File: config.mk
export PLATFORM = asap7
export DESIGN_NAME = seq_mult_bus_flat
export DESIGN_NICKNAME = d
export VERILOG_FILES = /design/src/rtl/seq_mult_pkg.sv /design/src/rtl/seq_mult_bus_if.sv /design/src/rtl/seq_mult_fsm.sv /design/src/rtl/seq_mult_bus.sv /design/src/flat_wrapper.sv
export SDC_FILE = /design/constraint.sdc
export NUM_CORES = 1
export LEC_CHECK = 0
export ABC_AREA = 1
export BUFFER_PORTS_ARGS = -buffer_cell BUFx2_ASAP7_75t_R
export CORE_ASPECT_RATIO = 0.5
export CORE_MARGIN = 2
export CORE_UTILIZATION = 50
export CORNER = BC
export DETAILED_ROUTE_END_ITERATION = 7
export PLACE_DENSITY_LB_ADDON = 0.2
export SYNTH_ARGS = -nofsm -noshare
export SYNTH_HDL_FRONTEND = slang
export SYNTH_SLANG_ARGS = --single-unit
File: constraint.sdc
# times in ps, capacitances in fF
create_clock -name clk -period 640 [get_ports clk]
set_clock_uncertainty 15 [all_clocks]
set_input_delay 64 -clock clk [delete_from_list [all_inputs] [get_ports clk]]
set_output_delay 64 -clock clk [all_outputs]
set_load 5 [all_outputs]
File: src/rtl/seq_mult_pkg.sv
// Shared types and helpers for the sequential shift-add multiplier.
package seq_mult_pkg;

    typedef enum logic [2:0] {
        IDLE   = 3'd0,
        LOAD_B = 3'd1,
        RUN    = 3'd2,
        FIXUP  = 3'd3,
        OUT_LO = 3'd4,
        OUT_HI = 3'd5
    } state_t;

    // Which product word the output register loads on the next edge.
    typedef enum logic [1:0] {
        SEL_NONE = 2'd0,
        SEL_LO   = 2'd1,
        SEL_HI   = 2'd2
    } out_sel_t;

    // Width of the RUN-cycle counter; it never needs to hold more than WIDTH-1.
    function automatic int cnt_width(input int width);
        int w;
        if (width <= 2) begin
            w = 1;
        end else begin
            w = $clog2(width);
        end
        return w;
    endfunction

endpackage

File: src/rtl/seq_mult_bus_if.sv
// Z-bus and handshake bundle between the multiplier and its bus master.
interface seq_mult_bus_if #(
    parameter int WIDTH = 32
) ();

    logic             start;
    logic             signed_mode;
    logic [WIDTH-1:0] z_in;
    logic [WIDTH-1:0] z_out;
    logic             z_oe;
    logic [WIDTH-1:0] a;
    logic [WIDTH-1:0] b;
    logic             busy;
    logic             done;

    modport master (
        output start, signed_mode, z_in,
        input  z_out, z_oe, a, b, busy, done
    );

    modport slave (
        input  start, signed_mode, z_in,
        output z_out, z_oe, a, b, busy, done
    );

endinterface

File: src/rtl/seq_mult_fsm.sv
// Sequencer for the shift-add multiplier: state, RUN counter and early-exit test.
module seq_mult_fsm
    import seq_mult_pkg::*;
#(
    parameter int WIDTH = 32,
    parameter int CNT_W = cnt_width(WIDTH)
) (
    input  logic             clk,
    input  logic             rst,
    input  logic             start,
    input  logic [WIDTH-1:0] b,
    output logic             load_a,
    output logic             load_b,
    output logic             add_en,
    output logic             fix_en,
    output out_sel_t         out_sel,
    output logic             busy,
    output logic [CNT_W-1:0] cnt
);

    state_t           state_r;
    state_t           state_next_s;
    logic [CNT_W-1:0] cnt_r;
    logic             busy_r;
    logic             last_s;

    // RUN ends once the remaining multiplier bits are all zero or the top bit has been consumed.
    always_comb begin
        last_s = (b[WIDTH-1:1] == {(WIDTH-1){1'b0}}) || (cnt_r == CNT_W'(WIDTH - 1));
    end

    // Next-state and per-state datapath strobes.
    always_comb begin
        state_next_s = state_r;
        load_a       = 1'b0;
        load_b       = 1'b0;
        add_en       = 1'b0;
        fix_en       = 1'b0;
        out_sel      = SEL_NONE;
        case (state_r)
            IDLE: begin
                if (start) begin
                    load_a       = 1'b1;
                    state_next_s = LOAD_B;
                end else begin
                    state_next_s = IDLE;
                end
            end
            LOAD_B: begin
                load_b       = 1'b1;
                state_next_s = RUN;
            end
            RUN: begin
                add_en = 1'b1;
                if (last_s) begin
                    state_next_s = FIXUP;
                end else begin
                    state_next_s = RUN;
                end
            end
            FIXUP: begin
                fix_en       = 1'b1;
                out_sel      = SEL_LO;
                state_next_s = OUT_LO;
            end
            OUT_LO: begin
                out_sel      = SEL_HI;
                state_next_s = OUT_HI;
            end
            OUT_HI: begin
                state_next_s = IDLE;
            end
            default: begin
                state_next_s = IDLE;
            end
        endcase
    end

    // State, busy flag and RUN counter registers.
    always_ff @(posedge clk) begin
        if (rst) begin
            state_r <= IDLE;
            busy_r  <= 1'b0;
            cnt_r   <= {CNT_W{1'b0}};
        end else begin
            state_r <= state_next_s;
            busy_r  <= (state_next_s != IDLE);
            if (load_b) begin
                cnt_r <= {CNT_W{1'b0}};
            end else if (add_en) begin
                cnt_r <= cnt_r + CNT_W'(1);
            end else begin
                cnt_r <= cnt_r;
            end
        end
    end

    assign busy = busy_r;
    assign cnt  = cnt_r;

endmodule

File: src/rtl/seq_mult_bus.sv
// Sequential shift-add multiplier fed and read back over the shared Z bus.
// Operands are reduced to magnitudes on entry; the sign is re-applied in FIXUP.
module seq_mult_bus
    import seq_mult_pkg::*;
#(
    parameter int WIDTH     = 32,
    parameter bit SIGNED_EN = 1'b1
) (
    input  logic            clk,
    input  logic            rst,
    seq_mult_bus_if.slave   bus
);

    localparam int CNT_W = cnt_width(WIDTH);
    localparam int PW    = 2 * WIDTH;

    // Two's-complement magnitude; -2^(W-1) maps to 2^(W-1), which still fits unsigned.
    function automatic logic [WIDTH-1:0] magnitude(input logic [WIDTH-1:0] x, input logic neg);
        logic [WIDTH-1:0] r;
        if (neg) begin
            r = {WIDTH{1'b0}} - x;
        end else begin
            r = x;
        end
        return r;
    endfunction

    logic             load_a_s;
    logic             load_b_s;
    logic             add_en_s;
    logic             fix_en_s;
    out_sel_t         out_sel_s;
    logic             busy_s;
    logic [CNT_W-1:0] cnt_s;

    logic [WIDTH-1:0] a_r;
    logic [WIDTH-1:0] b_r;
    logic [PW-1:0]    p_r;
    logic             sa_r;
    logic             sb_r;
    logic             mode_r;
    logic [WIDTH-1:0] z_out_r;
    logic             z_oe_r;
    logic             done_r;

    logic             mode_in_s;
    logic             sign_a_s;
    logic             sign_b_s;
    logic [PW-1:0]    p_add_s;
    logic [PW-1:0]    p_fix_s;

    seq_mult_fsm #(
        .WIDTH (WIDTH),
        .CNT_W (CNT_W)
    ) u_fsm (
        .clk     (clk),
        .rst     (rst),
        .start   (bus.start),
        .b       (b_r),
        .load_a  (load_a_s),
        .load_b  (load_b_s),
        .add_en  (add_en_s),
        .fix_en  (fix_en_s),
        .out_sel (out_sel_s),
        .busy    (busy_s),
        .cnt     (cnt_s)
    );

    // Operand sign decode, partial-product accumulate and final sign correction.
    always_comb begin
        mode_in_s = bus.signed_mode & SIGNED_EN;
        sign_a_s  = mode_in_s & bus.z_in[WIDTH-1];
        sign_b_s  = mode_r & bus.z_in[WIDTH-1];
        if (b_r[0]) begin
            p_add_s = p_r + ({{WIDTH{1'b0}}, a_r} << cnt_s);
        end else begin
            p_add_s = p_r;
        end
        if (mode_r && (sa_r ^ sb_r)) begin
            p_fix_s = {PW{1'b0}} - p_r;
        end else begin
            p_fix_s = p_r;
        end
    end

    // Multiplicand magnitude, its sign and the operating mode, captured on start.
    always_ff @(posedge clk) begin
        if (rst) begin
            a_r    <= {WIDTH{1'b0}};
            sa_r   <= 1'b0;
            mode_r <= 1'b0;
        end else if (load_a_s) begin
            a_r    <= magnitude(bus.z_in, sign_a_s);
            sa_r   <= sign_a_s;
            mode_r <= mode_in_s;
        end else begin
            a_r    <= a_r;
            sa_r   <= sa_r;
            mode_r <= mode_r;
        end
    end

    // Multiplier shift register and product accumulator.
    always_ff @(posedge clk) begin
        if (rst) begin
            b_r  <= {WIDTH{1'b0}};
            sb_r <= 1'b0;
            p_r  <= {PW{1'b0}};
        end else if (load_b_s) begin
            b_r  <= magnitude(bus.z_in, sign_b_s);
            sb_r <= sign_b_s;
            p_r  <= {PW{1'b0}};
        end else if (add_en_s) begin
            b_r  <= b_r >> 1;
            sb_r <= sb_r;
            p_r  <= p_add_s;
        end else if (fix_en_s) begin
            b_r  <= b_r;
            sb_r <= sb_r;
            p_r  <= p_fix_s;
        end else begin
            b_r  <= b_r;
            sb_r <= sb_r;
            p_r  <= p_r;
        end
    end

    // Registered bus drive: lo word with done, then hi word, otherwise released.
    always_ff @(posedge clk) begin
        if (rst) begin
            z_out_r <= {WIDTH{1'b0}};
            z_oe_r  <= 1'b0;
            done_r  <= 1'b0;
        end else begin
            case (out_sel_s)
                SEL_LO: begin
                    z_out_r <= p_fix_s[WIDTH-1:0];
                    z_oe_r  <= 1'b1;
                    done_r  <= 1'b1;
                end
                SEL_HI: begin
                    z_out_r <= p_r[PW-1:WIDTH];
                    z_oe_r  <= 1'b1;
                    done_r  <= 1'b0;
                end
                default: begin
                    z_out_r <= {WIDTH{1'b0}};
                    z_oe_r  <= 1'b0;
                    done_r  <= 1'b0;
                end
            endcase
        end
    end

    assign bus.z_out = z_out_r;
    assign bus.z_oe  = z_oe_r;
    assign bus.a     = a_r;
    assign bus.b     = b_r;
    assign bus.busy  = busy_s;
    assign bus.done  = done_r;

endmodule

File: src/flat_wrapper.sv
// flat-port wrapper written by rule: the top's interface ports become plain ports
module seq_mult_bus_flat import seq_mult_pkg::*;
#(
    parameter int WIDTH     = 32,
    parameter bit SIGNED_EN = 1'b1
)
  (clk, rst, bus_start, bus_signed_mode, bus_z_in, bus_z_out, bus_z_oe, bus_a, bus_b, bus_busy, bus_done);
  seq_mult_bus_if #(.WIDTH(WIDTH)) bus_i ();
  input  logic clk;
  input  logic rst;
  input wire logic [$bits(bus_i.start)-1:0] bus_start;
  input wire logic [$bits(bus_i.signed_mode)-1:0] bus_signed_mode;
  input wire logic [$bits(bus_i.z_in)-1:0] bus_z_in;
  output wire logic [$bits(bus_i.z_out)-1:0] bus_z_out;
  output wire logic [$bits(bus_i.z_oe)-1:0] bus_z_oe;
  output wire logic [$bits(bus_i.a)-1:0] bus_a;
  output wire logic [$bits(bus_i.b)-1:0] bus_b;
  output wire logic [$bits(bus_i.busy)-1:0] bus_busy;
  output wire logic [$bits(bus_i.done)-1:0] bus_done;
  assign bus_i.start = bus_start;
  assign bus_i.signed_mode = bus_signed_mode;
  assign bus_i.z_in = bus_z_in;
  assign bus_z_out = bus_i.z_out;
  assign bus_z_oe = bus_i.z_oe;
  assign bus_a = bus_i.a;
  assign bus_b = bus_i.b;
  assign bus_busy = bus_i.busy;
  assign bus_done = bus_i.done;
  seq_mult_bus #(.WIDTH(WIDTH), .SIGNED_EN(SIGNED_EN)) u_core (.clk(clk), .rst(rst), .bus(bus_i));
endmodule
==> reports/results.ini, run 1 <==
[sta]
max-slew-margin-rel_pct=-8.30
max_freq_ghz=1.79
fin_crit_sh_pct=87.1
grt_setup_unrepaired=no
timing_worst_slew_pin_value_ps=347
fin_crit_ps=557
setup_viol=0
holdWs_ps=4.82
hold_viol=0
timing.final.ws_setup_ps=82.6
slew_viol_final=31
setup_tns_ps=0

[yosys]
synth_cell_types=46
yosysSeqAreaShare_pct=11.2
synth_compound_area_share_pct=47.4
synth_flop_cell=DFFHQNx1
synth_comb_area_leader=compound AO/OA/AOI/OAI gates
synth_top_cell_area_share_pct=20.9
synth-simple-area-share_pct=25.3
ys_async_sr_fraction_pct=0
synth_xor_area_share_pct=4.92
synth_area_leaders=AOI21x1 21%, OAI21x1 18%, DFFHQNx1 11%, NAND2x1 6.3%, NOR2x1 5.7%
synth_fa_ha_area_share_pct=0.0291
postSynthCellCount=4115
synth_area_per_cell_um2=0.110
syn_nets=4151
synth_area_um2=451
synthTopCellsByCount=807 x AOI21x1, 693 x OAI21x1, 512 x INVx1, 326 x NAND2x1, 294 x NOR2x1
synth_top_area_cell=AOI21x1
ys_seq_elements=173
ys_warn_count=1
synth.most_common_cell=AOI21x1

[power_and_ir_drop]
power_per_cell_area_mw_per_mm2=3900
leakagePower_nw=307
total_power_mw=1.78
ir_worst_vdd_mv=3.13

[detailed_routing]
dr.pass1.iters=4
dr_total_vias=38532
route.detailed.drc=0
drtIter0Drc=667
vias_per_cell=8.98
routed_wl_mm=15.2
wl_per_cell_um=3.54
ant_nets=0

[place]
port_buffers=134
gp_congestion=0.733
place_hpwl_mm=12.9
post-place-ws_ps=123

[final_layout]
fin_util_pct=51.1
area_growth_pct=1.22
drive_above_1_share_pct=21.0
n_antenna_cell=0
final_nets=4117

[clocking]
clockBufferDepth=2
cts_tree=built
cts-root-buf=BUFx8
clock-sinks=173
cts.htree.levels=4
cts_buffers=17
cts_resized=0
clock_latency_ps=81
path_clk_slew_ps=12
cts_setup_buffers=0

[die]
fp.dieH_um=25.2
design.core.area_um2=893
die_area_mm2=0.00117
row_count=78
ios=135
start_util_pct=50.5
die_w_um=46.5

[setup_path]
worstSetupPathType=register to register
worstPathArrival_ps=594
crit_path_end_kind=register
start_kind=register
worst_ep_required_time_ps=677
crit_fanout=48

[global_route]
grt_pass1_wl_mm=21.4
grt_pass1_vias=32820
grt_max_degree=78
grt_usage_pct=15.2
grt-ovfl-total=0

[status]
status=finished with violations
violations=slew limit

[min_path]
hp-class=input port to register

[job]
maxCapViolations=0

==> critical path: stages, from the launching register on <==
cell	delay [ps]
DFFHQNx3	84
BUFx6f	38
NAND2x1	49
AOI21x1	21
OAI21x1	23
AO21x2	27
NAND2x1	11
AOI21x1	15
NOR2x1	25
NAND2x1	31
NOR2x1	26
NAND2x1	25
NOR2x2	18
NAND2x2	13
AOI21x1	13
NOR3x1	13
OAI21x1	11
AOI21x1	14
==> area by class of cell <==
cell class / count / area (um2)
clock buffers: 19 / 5.98
clock inverters: 13 / 2.07
fillers: 5054 / 437
inverters: 543 / 24.4
multi-input cells: 3139 / 350
flip-flops and latches: 173 / 50.6
well taps: 196 / 5.72
repair buffers: 207 / 17.1
==> per-stage QoR <==
stage | instance area (um2) | cells
6_report | 456 | 4290
3_5_place_dp | 446 | 4230
2_1_floorplan | 451 | 4115
4_1_cts | 456 | 4288
5_1_grt | 456 | 4290
3_3_place_gp | 446 | 4230
==> report_power, final <==
group          internal [mW]  switching [mW]  total (mW)
clock                  0.295           0.224       0.518
sequential             0.443          0.0380       0.481
combinational          0.298           0.482       0.781
==> worst paths after layout <==
check | slack (ps) | depth (start not counted) | from | to
min reg2reg | 28 | 1 | u_core.bus.b[18] | u_core.bus.b[18]
max reg2reg | 83 | 17 | u_core.u_fsm.cnt[0] | u_core.p_r[51]
min | 5 | 3 | bus_z_in[22] | u_core.bus.a[22]
max | 83 | 17 | u_core.u_fsm.cnt[0] | u_core.p_r[51]
==> what timing repair did <==
item                                    in CTS  in global routing
endpoints found under the setup margin       0                  0
hold buffers                                26                  2
hold endpoints to repair                    22                  2
==> logic make-up after synthesis <==
| logic type | count (synthesis) |
|---|---|
| AND/OR/NAND/NOR | 1115 |
| XOR/XNOR | 138 |
| flip-flops | 173 |
| buffers and inverters | 803 |
| adder cells (fa/ha/maj) | 1 |
| AO/OA/AOI/OAI | 1885 |
==> sequential cells by signal (all words and copies together) (netlist names) <==
name / count
u_core.p_r: 64
u_core.bus.a: 32
u_core.bus.b: 32
u_core.bus.z_out: 32
u_core.u_fsm.cnt: 5
u_core.u_fsm.state_r: 2
u_core.bus.done: 1
u_core.bus.z_oe: 1
u_core.mode_r: 1
u_core.sa_r: 1
u_core.sb_r: 1
u_core.u_fsm.busy: 1
==> layout by cell type (no fill, tap or decap), types with 12 or more instances in the layout <==
cell type	count
AND2x2	129
AND3x1	65
AND4x1	13
AND5x1	12
AO21x1	196
AO22x1	27
AO32x1	23
AOI21x1	807
BUFx16f	16
BUFx2	162
BUFx3	31
BUFx6f	12
DFFHQNx1	168
INVx1	508
INVx2	30
NAND2x1	326
NAND2x2	97
NAND3x1	30
NOR2x1	294
NOR2x2	79
NOR3x1	42
OA211x2	19
OA21x2	107
OAI21x1	693
OR4x1	12
XOR2x2	129
==> metal layers <==
metal	vias up	track usage [%]	wire length (um)
M2	21228	35.4	5460
M4	290	7.49	2490
M7	-	0.105	12
M6	2	0	6
M3	3284	27.8	6700
M5	6	3.49	503
M1	13722	-	-
No activity file was read; power rests on OpenSTA's default activity.
==> inputs of run 2 (changes only) <==
- REMOVE_ABC_BUFFERS: default -> 1
==> run 2 against run 1 <==
- the flow now finishes without violations
- power grew 1.7%
- clock-buffer cell count grew 4
- sequential power is essentially flat
- hold slack gained 15 ps
- critical path type unchanged
- combinational power grew 0.5%
- die area is the same
- worst setup slack gained 11 ps
- wire length grew 1.5%
==> reports/results.ini, run 2 (synthesis results as in run 1) <==
[detailed_routing]
route.detailed.drc=0
routed_wl_mm=15.4
drt-m2-wl_mm=5.45
dr_total_vias=38900
vias_per_cell=9.01
wl_m3_mm=6.77
drtIter0Drc=631
wl_m4_mm=2.71
dr.pass1.iters=4
ant_nets=0
wl_per_cell_um=3.56

[die]
row_count=78
die_w_um=46.5
fp.dieH_um=25.2
start_util_pct=50.5
ios=135
die_area_mm2=0.00117
design.core.area_um2=893

[final_layout]
final_nets=4146
n_antenna_cell=0
mostFrequentLayoutCell=AOI21x1
num-fill-cells=5050
multiInputGateArea_um2=350
area_growth_pct=1.74
regMostFlops=u_core.p_r
largest_register_ffs=64
final_cell_mix=807 x AOI21x1, 693 x OAI21x1, 508 x INVx1
drive_above_1_share_pct=21.5
fin_util_pct=51.4
regArea_um2=50.6

[global_route]
grt_pass1_vias=32839
grt_max_degree=76
grt_usage_pct=15.3
grt_pass1_wl_mm=21.5
grt-ovfl-total=0

[clocking]
path_clk_slew_ps=12
cts_buffers=17
cts_tree=built
cts.htree.levels=4
clock_latency_ps=79
cts-root-buf=BUFx8
clockBufferDepth=2
clock-sinks=173

[sta]
fin_crit_sh_pct=85.4
grt_setup_unrepaired=no
max-slew-margin-rel_pct=22.8
max_freq_ghz=1.83
fin_crit_ps=547
hold_viol=0
timing_worst_slew_pin_value_ps=247
setup_viol=0
setup_tns_ps=0
slew_viol_final=0

[job]
maxCapViolations=0

[setup_path]
crit_fanout=33
crit_buf_inv=2
crit_slowest_cell=DFFHQNx3
worstSetupPathType=register to register
cp_common_cell=AOI21x1
crit_chain=INVx4 -> BUFx3 -> AOI21x1 -> OAI21x1 -> AOI21x1 -> OAI21x1 -> AOI21x1 -> NOR2x1 -> NAND2x2 -> NOR2x2 -> NAND2x1 -> NOR2x2 -> NAND2x2 -> AOI21x1 -> NOR3x1 -> OAI21x1 -> AOI21x1
max_stage_delay_ps=74
start_kind=register
worst_ep_required_time_ps=674
crit_path_end_kind=register
cp_top_family=simple AND/OR/NAND/NOR gates
worstPathArrival_ps=581

[place]
place_hpwl_mm=12.9
gp_congestion=0.709
port_buffers=134

[power_and_ir_drop]
ir_worst_vdd_mv=3.09
power_per_cell_area_mw_per_mm2=3950
leakagePower_nw=309

[status]
status=finished clean

[min_path]
hp-class=input port to register

-- run 2: cell types whose count changed in the layout (fill, tap and decap cells not counted), sizes merged --
cell | before | now
BUF | 226 | 259
INV | 553 | 550
CKINVDC | 3 | 2
-- run 2: cell type report --
| class | count | area share (%) |
|---|---|---|
| tap | 196 | 1.25 |
| multi-input combinational | 3139 | 76.4 |
| timing repair buffer | 236 | 4.16 |
| sequential | 173 | 11.0 |
| clock inverter | 9 | 0.315 |
| clock buffer | 23 | 1.52 |
| inverter | 543 | 5.32 |
-- run 2: per-layer routing --
metal,vias up,share of wire (%),track usage (%)
M7,-,0.013,0
M6,4,0.19,0.128
M5,24,2.8,2.95
M4,330,18,8.75
M3,3390,44,27.9
M2,21374,35,35.2
M1,13778,-,-
-- run 2: per-stage QoR --
step	power, mW	area (um2)	instances	setup slack [ps]	hold WS (ps)
final	1.81	459	4319	93.4	20.0
after global routing	1.85	459	4319	88.3	16.2
after CTS	1.81	458	4318	111	0.672
after detailed placement	1.26	446	4235	131	27.0
after global placement	1.25	446	4235	131	27.1
after floorplan	1.18	425	3855	-1207	25.3
-- run 2: path summary, 6_finish.rpt --
kind | from | slack, ps | cells after the start | end
worst min register to register | u_core.bus.b[23] | 27 | 1 | u_core.bus.b[23]
worst max register to register | u_core.u_fsm.cnt[1] | 93 | 17 | u_core.p_r[56]
worst min-delay path | bus_z_in[31] | 20 | 5 | u_core.bus.a[31]
worst max-delay path | u_core.u_fsm.cnt[1] | 93 | 17 | u_core.p_r[56]
-- run 2: timing repair --
item | CTS | global route
hold endpoints to repair | 45 | 0
hold buffers | 51 | 0
gates resized for setup | 0 | 0
setup buffers | 0 | 0
setup endpoints to repair | 0 | 0
-- run 2: worst register-to-register path, stage delays in order (launching register included) --
cell,delay [ps]
DFFHQNx3,74
INVx4,43
BUFx3,88
AOI21x1,30
OAI21x1,15
AOI21x1,20
OAI21x1,23
AOI21x1,22
NOR2x1,32
NAND2x2,27
NOR2x2,19
NAND2x1,28
NOR2x2,20
NAND2x2,18
AOI21x1,14
NOR3x1,15
OAI21x1,10
AOI21x1,12
-- run 2: where the power goes --
group          switching [mW]  internal [mW]
Sequential             0.0374          0.443
Clock                   0.212          0.332
Combinational           0.483          0.301
Total                   0.733           1.08
